[config.mk]
export PLATFORM = asap7
export DESIGN_NAME = parity_accum
export DESIGN_NICKNAME = d
export VERILOG_FILES = /design/src/rtl/parity_pkg.sv /design/src/rtl/parity_chunk_xor.sv /design/src/rtl/parity_accum.sv
export SDC_FILE = /design/constraint.sdc
export NUM_CORES = 1
export LEC_CHECK = 0
export BUFFER_PORTS_ARGS = -buffer_cell BUFx2_ASAP7_75t_R
export CAP_MARGIN = 20
export CORE_ASPECT_RATIO = 0.75
export CORE_MARGIN = 0.5
export CORE_UTILIZATION = 35
export CORNER = TC
export DETAILED_ROUTE_END_ITERATION = 7
export RECOVER_POWER = 25
export REMOVE_ABC_BUFFERS = 1
export SLEW_MARGIN = 10
export SYNTH_ARGS = -nofsm -noshare
export SYNTH_HDL_FRONTEND = slang
export SYNTH_SLANG_ARGS = --single-unit
[constraint.sdc]
# times in ps, capacitances in fF
create_clock -name clk -period 190 [get_ports clk]
set_input_delay 38 -clock clk [delete_from_list [all_inputs] [get_ports clk]]
set_output_delay 38 -clock clk [all_outputs]
set_load 3 [all_outputs]
[src/rtl/parity_pkg.sv]
// Shared types and helpers for the chunked parity accumulator.
// Holds the FSM state encoding and the words-to-chunks ceiling division.
package parity_pkg;

  typedef enum logic [1:0] {
    ST_IDLE = 2'd0,
    ST_BUSY = 2'd1,
    ST_DONE = 2'd2
  } state_e;

  function automatic int nchunk(input int width, input int chunk);
    return (width + chunk - 1) / chunk;
  endfunction

endpackage

[src/rtl/parity_chunk_xor.sv]
// Reduction XOR of one CHUNK-bit slice; the accumulator folds one slice per cycle.
module parity_chunk_xor #(
  parameter int CHUNK = 2
) (
  input  logic [CHUNK-1:0] chunk_i,
  output logic             par_o
);

  assign par_o = ^chunk_i;

endmodule

[src/rtl/parity_accum.sv]
// Multi-cycle parity generator/checker folding CHUNK bits of a WIDTH-bit word per cycle.
// Handshakes: a transfer happens on a rising edge where valid and ready are both 1;
// the producer holds its payload while valid is high, ready never depends on valid.
module parity_accum
  import parity_pkg::*;
#(
  parameter int WIDTH = 7,
  parameter int CHUNK = 2
) (
  input  logic             clk,
  input  logic             rst,
  input  logic             in_valid,
  output logic             in_ready,
  input  logic [WIDTH-1:0] in_data,
  input  logic             in_odd,
  input  logic             in_chk,
  input  logic             in_par,
  output logic             out_valid,
  input  logic             out_ready,
  output logic             out_par,
  output logic             out_err,
  output state_e           dbg_state
);

  localparam int NCHUNK = nchunk(WIDTH, CHUNK);
  localparam int CW     = (NCHUNK > 1) ? $clog2(NCHUNK) : 1;
  // Shift register is widened to a whole number of chunks so the last chunk is zero-padded.
  localparam int SW     = NCHUNK * CHUNK;
  localparam logic [CW-1:0] LAST = CW'(NCHUNK - 1);

  state_e          state_q, state_d;
  logic [SW-1:0]   sr_q, sr_d;
  logic [CW-1:0]   cnt_q, cnt_d;
  logic            acc_q, acc_d;
  logic            odd_q, odd_d;
  logic            chk_q, chk_d;
  logic            par_q, par_d;
  logic            out_par_q, out_par_d;
  logic            out_err_q, out_err_d;
  logic            chunk_par;

  parity_chunk_xor #(
    .CHUNK (CHUNK)
  ) u_chunk_xor (
    .chunk_i (sr_q[CHUNK-1:0]),
    .par_o   (chunk_par)
  );

  always_comb begin
    state_d   = state_q;
    sr_d      = sr_q;
    cnt_d     = cnt_q;
    acc_d     = acc_q;
    odd_d     = odd_q;
    chk_d     = chk_q;
    par_d     = par_q;
    out_par_d = out_par_q;
    out_err_d = out_err_q;
    case (state_q)
      ST_IDLE: begin
        if (in_valid) begin
          sr_d    = SW'(in_data);
          odd_d   = in_odd;
          chk_d   = in_chk;
          par_d   = in_par;
          acc_d   = 1'b0;
          cnt_d   = '0;
          state_d = ST_BUSY;
        end
      end
      ST_BUSY: begin
        acc_d = acc_q ^ chunk_par;
        sr_d  = sr_q >> CHUNK;
        if (cnt_q == LAST) begin
          // Result is registered on the way into DONE so it is stable for the whole wait.
          out_par_d = acc_d ^ odd_q;
          out_err_d = chk_q & (out_par_d != par_q);
          state_d   = ST_DONE;
        end else begin
          cnt_d = cnt_q + 1'b1;
        end
      end
      ST_DONE: begin
        if (out_ready) begin
          state_d = ST_IDLE;
        end
      end
      default: state_d = ST_IDLE;
    endcase
  end

  always_ff @(posedge clk) begin
    if (rst) begin
      state_q   <= ST_IDLE;
      sr_q      <= '0;
      cnt_q     <= '0;
      acc_q     <= 1'b0;
      odd_q     <= 1'b0;
      chk_q     <= 1'b0;
      par_q     <= 1'b0;
      out_par_q <= 1'b0;
      out_err_q <= 1'b0;
    end else begin
      state_q   <= state_d;
      sr_q      <= sr_d;
      cnt_q     <= cnt_d;
      acc_q     <= acc_d;
      odd_q     <= odd_d;
      chk_q     <= chk_d;
      par_q     <= par_d;
      out_par_q <= out_par_d;
      out_err_q <= out_err_d;
    end
  end

  assign in_ready  = (state_q == ST_IDLE);
  assign out_valid = (state_q == ST_DONE);
  assign out_par   = out_par_q;
  assign out_err   = out_err_q;
  assign dbg_state = state_q;

endmodule

-- After elaboration in Yosys (flattened, before gate mapping)
Cells that the tools add are included.
W data, S select, Z words.
- register bits after elaboration: 18
- logic and storage cells: 40
- input port bits: 14
- reductions and logical operators: 8
- mux-type cells: 11
- add/subtract/negate cells: 1
- bitwise logic cells: 3
- equal/unequal tests: 8
- operator list (cell ; number):
    $pmux W8 S2 ; 1
    $mux W2 ; 5
    $mux W8 ; 1
    $ne A2 B2 Y1 const B ; 3
    $pmux W2 S3 ; 1
    $reduce_and A2 Y1 ; 3
    $reduce_and A3 Y1 ; 2
    $eq A2 B2 Y1 const B ; 2
    $pmux W2 S2 ; 1
    $add A2 B1 Y2 const B ; 1
    $eq A2 B1 Y1 const B ; 1
    $logic_not A2 Y1 ; 1
    $ne A2 B1 Y1 const B ; 1
    $pmux W1 S2 ; 1
    $reduce_bool A2 Y1 ; 1
    $reduce_xor A2 Y1 ; 1
    $xor A1 B1 Y1 ; 2
    $and A1 B1 Y1 ; 1
    $mux W1 ; 1
    $ne A1 B1 Y1 ; 1

-- Depth between registers and ports, before layout
Gate-level depths: netlist (run 1).
- word-level depth: 5
- gate-level depth with buffers: 5
- depth with buffers taken out: 4

-- Hierarchy
Synthesis (run 1) repeated with hierarchy kept, for this count alone.
- cell total of the unflattened synthesis: 91
- area total of the unflattened synthesis: 12.655 µm²
- by module, submodules not included (module ; area an instance (µm²) ; instances ; cells each):
    parity_accum ; 12.480 ; 1 ; 90
    parity_chunk_xor ; 0.175 ; 1 ; 1

-- Least setup slack after synthesis (run 1)
No wires, ideal clock.
- kind: flip-flop to flip-flop
- start point: register state_q[0] (netlist: dbg_state[0])
- end point: register out_err_q (netlist: out_err)
- period minus slack after synthesis: 204.4 ps
- cell stages (with the launch flop): 5
- data arrival time: 184.2 ps
- setup slack: -14.4 ps
- path through: DFFHQNx1 INVx3 AND4x1 AND4x1 AO221x2
- longest elaborated chain between the ends: 2
- ends and longest elaborated chain (item ; RTL line ; RTL):
    start, declared ; parity_accum.sv:31 ; state_e state_q, state_d;
    start signal, assigned ; parity_accum.sv:104 ; state_q <= state_d;
    $eq A2 B1 Y1 ; parity_accum.sv:59 ; case (state_q)
    $reduce_and A2 Y1 (no line) ; n/a ;
    end signal, assigned ; parity_accum.sv:112 ; out_err_q <= out_err_d;
    end, declared ; parity_accum.sv:39 ; logic out_err_q, out_err_d;
Every way passes these cells.
A chain may end at the register's enable or synchronous reset.

-- Final worst setup path (run 1)
- start point: register state_q[0] (netlist: dbg_state[0])
- end point: output in_ready
- longest elaborated chain between the ends: 1
- ends and longest elaborated chain (item ; RTL line ; RTL):
    $logic_not A2 Y1 ; parity_accum.sv:116 ; assign in_ready = (state_q == ST_IDLE);
    end, declared ; parity_accum.sv:13 ; output logic in_ready,
Every way passes these cells.

==> results.json, run 1 <==
{
  "numCtsBuffers": 3,
  "rsz0062_at_grt": "true",
  "drt_wl_total_um": 248,
  "worstMarginPinSlew_ps": 52.66,
  "clockRootBuffer": "BUFx2",
  "synth-warning-count": 1,
  "detail_route.wl_per_cell_um": 1.401,
  "min_to": "dbg_state[1]$_SDFFE_PP0P_",
  "switchingPower_uw": 65.25,
  "r2r-start": "dbg_state[0]$_SDFFE_PP0P_",
  "critPathArrivalTime_ps": 186,
  "layoutNonFillerInstCount": 177,
  "viasPerCell": 5.927,
  "wl_m3_um": 111,
  "mostFrequentLayoutCells": "BUFx3, BUFx2, DFFHQNx1",
  "synth.avg_cell_area_um2": 0.1402,
  "h-tree-depth": 1,
  "rows": 19,
  "hold_buffers": 0,
  "fin_nets": 154,
  "grt_max_degree": 11,
  "drv_cap": 0,
  "min_from": "rst",
  "synthCells": 91,
  "final_max_slew_viol_count": 0,
  "grt.total_usage_pct": 7.037,
  "drt_drc_violations_left": 0,
  "period_minus_slack_ps": 223.6,
  "cts_tree": "done",
  "reg2reg_slack_ps": -28,
  "crit_path_start_kind": "flip-flop",
  "sequentialPowerShare_pct": 49.2,
  "diodes": 0,
  "place_congestion": 0.4751,
  "grt_pass1_vias": 982,
  "rr_worst_depth": 6,
  "endpoint_kind": "primary output",
  "drive_above_1_share_pct": 59.71,
  "setup_viol": 20,
  "hold_depth": 2,
  "syn_area_um2": 12.76,
  "crit_type": "flip-flop to primary output",
  "grt_pass1_wl_um": 409,
  "core_um2": 35.46,
  "first_iter_violations": 24,
  "p_int_uw": 173.5,
  "place_inst": 162,
  "status": "finished with violations",
  "period_share_pct": 117.7,
  "areaGrowthSynthToFinish_pct": 45.48,
  "cp.required_ps": 152,
  "hold_path.class": "input port to flip-flop",
  "fill_cells": 201,
  "dr_wl_m4_um": 23,
  "wl_m2_um": 108,
  "clkLatencyLatePin_ps": 44,
  "dp_hpwl_um": 181.8,
  "yosysSeqAreaShare_pct": 38.86,
  "p_sw_share_pct": 27.33,
  "failed_checks": "negative setup slack",
  "die_w_um": 7.971,
  "vdd_drop_max_uv": 3962,
  "clk_path_buf_depth": 2,
  "max_freq_ghz": 4.473,
  "cts_sinks": 17,
  "cp_max_fo": 4,
  "worstPathCellList": "BUFx3, AND2x4, BUFx6f",
  "antenna_left": 0,
  "die_area_um2": 49.64,
  "crit_path_max_incr_delay_ps": 74,
  "timing.rr.end": "cnt_q[0]$_SDFFE_PP0P_",
  "power_uw": 238.8,
  "ys_seq_elements": 17,
  "pre_cts_ws_ps": -9.667,
  "synth.distinct_cells": 24,
  "start_util_pct": 35.98,
  "power_density_nw_per_um2": 12860,
  "clk_pin_slew_ps": 30,
  "die_h_um": 6.228,
  "finalWorstSetupSlack_ps": -33.58,
  "hold_viol": 0,
  "gr-total-overflow": 0,
  "portBuffers": 19,
  "crit_path_top_delay_cell": "DFFHQNx1",
  "vias": 1049,
  "clock_skew_ps": 3.089,
  "p_comb_share_pct": 28.0,
  "final_common_cell": "BUFx3",
  "maxSlewHeadroom_pct": 83.54,
  "drtPass1Iterations": 2,
  "ios": 20,
  "leakagePower_nw": 18.46,
  "clock_power_share_pct": 22.7
}
-- cells by family after synthesis --
| group | Yosys count | share of synthesized area (%) |
|---|---|---|
| AO/OA/AOI/OAI | 31 | 30.40 |
| XOR/XNOR | 3 | 3.771 |
| buffers and inverters | 16 | 8.000 |
| flip-flops | 17 | 38.86 |
| AND/OR/NAND/NOR | 24 | 18.97 |
-- power groups by stage --
stage	clock network, mW	logic (mW)	registers (mW)
floorplan	0	0.0357	0.123
global placement	0	0.0578	0.122
detailed placement	0	0.0578	0.122
CTS	0.0557	0.0653	0.118
global route	0.0584	0.0697	0.118
finish	0.0543	0.0669	0.118
-- synthesized netlist by cell type --
| cell | n | area (µm²) |
|---|---|---|
| AO221x2 | 1 | 0.1604 |
| AOI211x1 | 5 | 0.8748 |
| OA21x2 | 5 | 0.5103 |
| NAND2x2 | 1 | 0.1458 |
| AND2x4 | 1 | 0.1458 |
| XNOR2x2 | 3 | 0.4811 |
| NAND2x1 | 3 | 0.2624 |
| AOI21x1 | 1 | 0.1166 |
| AND2x2 | 3 | 0.2624 |
| INVx1 | 10 | 0.4374 |
| INVx3 | 2 | 0.1458 |
| AND4x1 | 3 | 0.3062 |
| BUFx6f | 2 | 0.2916 |
| NOR3x1 | 2 | 0.3208 |
| OR3x1 | 2 | 0.1750 |
| AND3x1 | 3 | 0.2624 |
| NOR2x1 | 2 | 0.1750 |
| OAI21x1 | 6 | 0.6998 |
| BUFx2 | 2 | 0.1458 |
| AO32x1 | 2 | 0.2333 |
| OR2x2 | 3 | 0.2624 |
| DFFHQNx1 | 17 | 4.957 |
| OA211x2 | 11 | 1.283 |
| OR3x2 | 1 | 0.1021 |
-- how the worst max path moves through the flow --
| stage | from | end | slack [ps] | depth (start not counted) |
|---|---|---|---|---|
| floorplan | dbg_state[0]$_SDFFE_PP0P_ | out_err$_SDFFE_PP0P_ | -58 | 4 |
| global placement | dbg_state[0]$_SDFFE_PP0P_ | out_err$_SDFFE_PP0P_ | -6 | 4 |
| detailed placement | dbg_state[0]$_SDFFE_PP0P_ | out_err$_SDFFE_PP0P_ | -10 | 4 |
| CTS | dbg_state[0]$_SDFFE_PP0P_ | in_ready | -33 | 3 |
| global route | dbg_state[1]$_SDFFE_PP0P_ | in_ready | -38 | 4 |
| finish | dbg_state[0]$_SDFFE_PP0P_ | in_ready | -34 | 3 |
-- stage by stage --
step	cell area (µm²)	hold WS (ps)	TNS, ps	util (%)
5_1_grt	18.56	3.668	-464.6	52.34
4_1_cts	18.12	3.881	-349.7	51.11
3_3_place_gp	16.45	57.25	-15.78	46.38
3_5_place_dp	16.45	57.44	-28.30	46.38
2_1_floorplan	12.32	32.71	-584.3	-
6_report	18.56	4.972	-378.5	52.34
-- area by class of cell --
cell class,count,area [µm²],share of cell area [%]
clock buffer,4,0.2916,1.571
multi-input combinational,58,6.838,36.84
inverter,12,0.6269,3.378
timing repair buffer,48,4.739,25.53
sequential,17,4.957,26.71
tap,38,1.108,5.970
-- worst max-delay path: cells and delay by family (launching register included) --
family | cells | cell delay (ps)
flip-flops | 1 | 74
buffers and inverters | 2 | 48
AND/OR/NAND/NOR | 1 | 19
-- per-layer routing --
metal | vias up | global-route usage [%] | share of wire, %
M7 | - | 0 | 0
M6 | 0 | 0 | 0
M5 | 0 | 0.8671 | 2.0
M4 | 13 | 4.060 | 9.3
M3 | 54 | 13.50 | 45
M2 | 563 | 16.02 | 44
M1 | 419 | - | -
-- sequential cells by signal, indices dropped and copies added, names as in the netlist --
register	count
sr_q	7
cnt_q	2
dbg_state	2
acc_q	1
chk_q	1
odd_q	1
out_err	1
out_par	1
par_q	1
-- repair_timing --
action                                  CTS  global route
setup buffers                             8             3
pin swaps                                17             5
endpoints found under the setup margin   13            20
gates resized for setup                  22             2
(Power assumes the default switching activity.)
==> run 2, diff against run 1 <==
Settings changed: ABC_AREA from default to 1, CORE_MARGIN 0.5 to 1.5.
Clock period 190 ps to 230 ps, I/O delays scaled along.
==> run 2 against run 1 <==
The run now ends clean; worst hold slack improved by 5.8 ps; sequential power decreased by 14%; total power decreased by 18%; register-to-register slack improved by 48 ps; via count decreased by 13%; synthesized cell count increased by 18%; largest power group unchanged; highest routed layer unchanged.
==> results.json, run 2 <==
{
  "synth.avg_cell_area_um2": 0.1228,
  "fin_util_pct": 45.18,
  "crit_path_top_delay_cell": "DFFHQNx2",
  "max_freq_ghz": 4.480,
  "synthTopCellsByCount": "DFFHQNx1, INVx1, NAND2x1",
  "mostFrequentLayoutCells": "BUFx2, INVx1, DFFHQNx1",
  "period_share_pct": 97.05,
  "critPathArrivalTime_ps": 177,
  "clk_pin_slew_ps": 31,
  "grt_pass1_wl_um": 397,
  "min_from": "rst",
  "areaGrowthSynthToFinish_pct": 23.86,
  "h-tree-depth": 1,
  "rr_worst_depth": 6,
  "drt_wl_total_um": 235,
  "min_to": "cnt_q[1]$_SDFFE_PP0P_",
  "synth.distinct_cells": 22,
  "clockRootBuffer": "BUFx2",
  "synth_top_area_share_pct": 37.74,
  "yosysSeqAreaShare_pct": 37.74,
  "path_buf_inv": 1,
  "crit_path_start_kind": "flip-flop",
  "grt_max_degree": 15,
  "die_area_um2": 83.67,
  "drt_drc_violations_left": 0,
  "fin_nets": 147,
  "period_minus_slack_ps": 223.2,
  "core_um2": 36.01,
  "detail_route.wl_per_cell_um": 1.382,
  "portBuffers": 19,
  "r2r-start": "dbg_state[1]$_SDFFE_PP0P_",
  "synthXorXnorAreaFrac_pct": 4.883,
  "endpoint_kind": "primary output",
  "dr_wl_m4_um": 27,
  "worstPathCellList": "AND2x4, BUFx2",
  "vias": 911,
  "hold_viol": 0,
  "viasPerCell": 5.359,
  "drtPass1Iterations": 4,
  "synth_compound_area_share_pct": 26.64,
  "top_register": "sr_q",
  "grt_pass1_vias": 949,
  "die_w_um": 10.07,
  "status": "complete, no violations",
  "diodes": 0,
  "clk_path_buf_depth": 2,
  "hold_buffers": 0,
  "synth-warning-count": 1,
  "cts_tree": "done",
  "async_reset_ff_share_pct": 0,
  "drv_cap": 0,
  "gr-total-overflow": 0,
  "rows": 19,
  "dp_hpwl_um": 190.8,
  "final_max_slew_viol_count": 0,
  "synthAdderAreaFrac_pct": 0,
  "drive_above_1_share_pct": 41.67,
  "synth_comb_area_leader": "compound AO/OA/AOI/OAI gates",
  "wl_m2_um": 95,
  "timing.rr.end": "sr_q[2]$_SDFFE_PP0P_",
  "yosysTopAreaCell": "DFFHQNx1",
  "worstMarginPinSlew_ps": 85.23,
  "hold_path.class": "input port to flip-flop",
  "maxSlewHeadroom_pct": 73.37,
  "reg2reg_slack_ps": 20,
  "die_h_um": 8.306,
  "wl_m3_um": 102,
  "grt.total_usage_pct": 3.735,
  "largest_register_ffs": 7,
  "crit_family": "flip-flops",
  "post_synth_and_or_nand_nor_area_fraction_pct": 21.64,
  "start_util_pct": 36.48,
  "vdd_drop_max_uv": 2742,
  "antenna_left": 0,
  "crit_type": "flip-flop to primary output",
  "numCtsBuffers": 3,
  "power_density_nw_per_um2": 12110,
  "first_iter_violations": 20,
  "ys.flop_type": "DFFHQNx1",
  "clock_skew_ps": 3.915,
  "place_congestion": 0.5100,
  "cp.required_ps": 184,
  "syn_area_um2": 13.14,
  "hold_slack_ps": 10.81,
  "leakagePower_nw": 13.80,
  "rsz0062_at_grt": "false",
  "setup_viol": 0,
  "ios": 20,
  "cp_max_fo": 5,
  "synth_area_leaders": "DFFHQNx1, NAND2x1, OA21x2, INVx1, AO21x1",
  "final_common_cell": "BUFx2",
  "hold_depth": 2,
  "clkLatencyLatePin_ps": 45,
  "synthCells": 107,
  "ys_seq_elements": 17,
  "fin_setup_tns_ps": 0,
  "cts_sinks": 17,
  "crit_path_max_incr_delay_ps": 79
}
run 2: area by class of cell:
class | count | area, µm²
Clock buffer | 4 | 0.2916
Fill cell | 200 | 19.74
Inverter | 19 | 0.8894
Multi-Input combinational cell | 68 | 7.042
Sequential cell | 17 | 4.986
Tap cell | 38 | 1.108
Timing Repair Buffer | 24 | 1.954
run 2: how the worst max path moves through the flow:
stage / start / to / slack, ps / depth (start not counted)
2_1_floorplan: dbg_state[0]$_SDFFE_PP0P_ / out_par$_SDFFE_PP0P_ / 4 / 6
6_report: dbg_state[0]$_SDFFE_PP0P_ / in_ready / 7 / 2
5_1_grt: dbg_state[0]$_SDFFE_PP0P_ / in_ready / 0.5 / 2
3_5_place_dp: acc_q$_SDFFE_PP0P_ / out_err$_SDFFE_PP0P_ / 19 / 6
3_3_place_gp: dbg_state[1]$_SDFFE_PP0P_ / sr_q[1]$_SDFFE_PP0P_ / 22 / 5
4_1_cts: dbg_state[0]$_SDFFE_PP0P_ / in_ready / 0.08 / 2
run 2: per-stage QoR:
stage	instances	cell area (µm²)	total power, mW	worst slack (ps)
after global routing	170	16.27	0.2036	0.4869
after detailed placement	164	15.64	0.1543	19.11
after CTS	169	16.10	0.1975	0.08422
after global placement	164	15.64	0.1537	21.69
final	170	16.27	0.1970	6.780
after floorplan	104	12.83	0.1426	4.087
run 2: cell families after synthesis:
family / count (synthesis)
buf+inv: 22
compound gates: 33
flops: 17
simple gates: 31
xor+xnor: 4
run 2: what timing repair did:
item	CTS	global route
endpoints found under the setup margin	1	1
pin swaps	0	1
setup buffers	1	1
resized for setup	1	3
run 2: per-layer routing:
metal | up-vias | GRT usage [%] | share of wire (%)
M6 | 0 | 0 | 0
M3 | 41 | 6.996 | 43
M1 | 399 | - | -
M2 | 461 | 7.366 | 40
M7 | - | 0 | 0
M5 | 0 | 1.126 | 3.8
M4 | 10 | 2.892 | 11
run 2: power breakdown:
part / switching (mW) / leakage [nW] / internal (mW)
Sequential: 0.00645 / 3.92 / 0.0946
Combinational: 0.0243 / 9.60 / 0.0261
Clock: 0.0277 / 0.273 / 0.0178
run 2: worst reg2reg max path, stage by stage (launching register included):
cell	delay [ps]
DFFHQNx2	70
BUFx6f	26
NAND2x2	13
BUFx3	32
NOR2x1	16
AO21x1	23
OA211x2	31
==> run 3, diff against run 2 <==
Settings changed: BUFFER_PORTS_ARGS -buffer_cell BUFx2_ASAP7_75t_R to default, DONT_BUFFER_PORTS from default to 1.
==> run 3 against run 2 <==
Clock skew grew 0.76 ps; critical path type unchanged; critical path depth is 1 higher; combinational power fell by 11%; clock power grew 32%; die area did not move; worst setup slack better by 1.6 ps.
==> results.json, run 3 (synthesis gave the netlist of run 2 again) <==
{
  "status": "complete, no violations",
  "place_congestion": 0.5098,
  "cp_max_fo": 5,
  "cts_tree": "done",
  "hold_slack_ps": 4.780,
  "fin_util_pct": 41.98,
  "detail_route.wl_per_cell_um": 1.416,
  "rsz0062_at_grt": "false",
  "largest_register_ffs": 7,
  "die_h_um": 8.306,
  "min_to": "par_q$_SDFFE_PP0P_",
  "final_max_slew_viol_count": 0,
  "core_um2": 36.01,
  "portBuffers": 0,
  "worstMarginPinSlew_ps": 85.17,
  "fin_setup_tns_ps": 0,
  "rr_worst_depth": 5,
  "postCtsSetupBuffers": 0,
  "h-tree-depth": 1,
  "clkLatencyLatePin_ps": 46,
  "fill_cells": 175,
  "critPathArrivalTime_ps": 176,
  "drt_wl_total_um": 218,
  "top_layer": "M5",
  "hold_depth": 1,
  "maxSlewHeadroom_pct": 73.38,
  "gr-total-overflow": 0,
  "grt_pass1_vias": 782,
  "crit_type": "flip-flop to primary output",
  "power_uw": 206.3,
  "grt_max_degree": 15,
  "fin_nets": 131,
  "top_register": "sr_q",
  "drt_drc_violations_left": 0,
  "ios": 20,
  "hold_path.class": "input port to flip-flop",
  "finalWorstSetupSlack_ps": 8.331,
  "regArea_um2": 4.957,
  "drive_above_1_share_pct": 32.76,
  "endpoint_kind": "primary output",
  "drtPass1Iterations": 2,
  "timing.rr.end": "sr_q[1]$_SDFFE_PP0P_",
  "cts_sinks": 17,
  "start_util_pct": 36.48,
  "clock_skew_ps": 4.680,
  "clockRootBuffer": "BUFx2",
  "pre_cts_ws_ps": 16.83,
  "antenna_left": 0,
  "wl_m3_um": 86,
  "period_minus_slack_ps": 221.7,
  "die_area_um2": 83.67,
  "fin_area_um2": 15.12,
  "die_w_um": 10.07,
  "drv_cap": 0,
  "period_share_pct": 96.38,
  "reg2reg_slack_ps": 13,
  "wl_m2_um": 89,
  "cp.required_ps": 184,
  "dp_hpwl_um": 172.9,
  "vias": 870,
  "crit_path_start_kind": "flip-flop",
  "setup_viol": 0,
  "dr_wl_m4_um": 31,
  "place_inst": 146,
  "mostFrequentLayoutCells": "INVx1, DFFHQNx1, NAND2x1",
  "max_freq_ghz": 4.511,
  "multi_input_area_um2": 7.042,
  "leakagePower_nw": 12.18,
  "grt.total_usage_pct": 3.411,
  "numCtsBuffers": 3,
  "r2r-start": "dbg_state[1]$_SDFFE_PP0P_",
  "grt_pass1_wl_um": 365,
  "power_density_nw_per_um2": 13640,
  "vdd_drop_max_uv": 3191,
  "first_iter_violations": 26,
  "min_from": "in_par",
  "rows": 19,
  "viasPerCell": 5.649,
  "clk_path_buf_depth": 2,
  "clk_pin_slew_ps": 32,
  "hold_viol": 0,
  "layoutNonFillerInstCount": 154,
  "areaGrowthSynthToFinish_pct": 15.09,
  "place_area_um2": 14.29,
  "diodes": 0
}
-- run 3: worst max-delay path, stage by stage, from the launching register on --
cell	delay, ps
DFFHQNx1	77
INVx4	15
BUFx6f	22
NOR2x2	14
-- run 3: worst max path at each step --
| stage | end | from |
|---|---|---|
| after floorplan | out_par$_SDFFE_PP0P_ | dbg_state[0]$_SDFFE_PP0P_ |
| after global placement | out_err$_SDFFE_PP0P_ | sr_q[0]$_SDFFE_PP0P_ |
| after detailed placement | out_err$_SDFFE_PP0P_ | sr_q[0]$_SDFFE_PP0P_ |
| after CTS | out_valid | dbg_state[0]$_SDFFE_PP0P_ |
| after global routing | out_valid | dbg_state[0]$_SDFFE_PP0P_ |
| final | out_valid | dbg_state[0]$_SDFFE_PP0P_ |
-- run 3: layout make-up --
class                      count  area share (%)
inverter                      19           5.882
sequential                    17           32.79
multi-input combinational     68           46.58
clock buffer                   4           2.797
tap                           38           7.329
timing repair buffer           8           4.629
-- run 3: routing by layer --
layer,vias up,global-route usage (%)
M7,-,0
M6,0,0
M5,0,0.9212
M4,13,3.088
M3,52,5.856
M2,438,7.040
M1,367,-
-- run 3: repair_timing --
item | 4_1_cts | 5_1_grt
endpoints found under the setup margin | 1 | 1
gates resized for setup | 1 | 2
endpoints found under the hold margin | 2 | 3
hold buffers | 1 | 3
-- run 3: report_power, final --
part / internal (mW) / switching, mW
logic: 0.0226 / 0.0224
clock network: 0.0316 / 0.0284
registers: 0.0945 / 0.00681
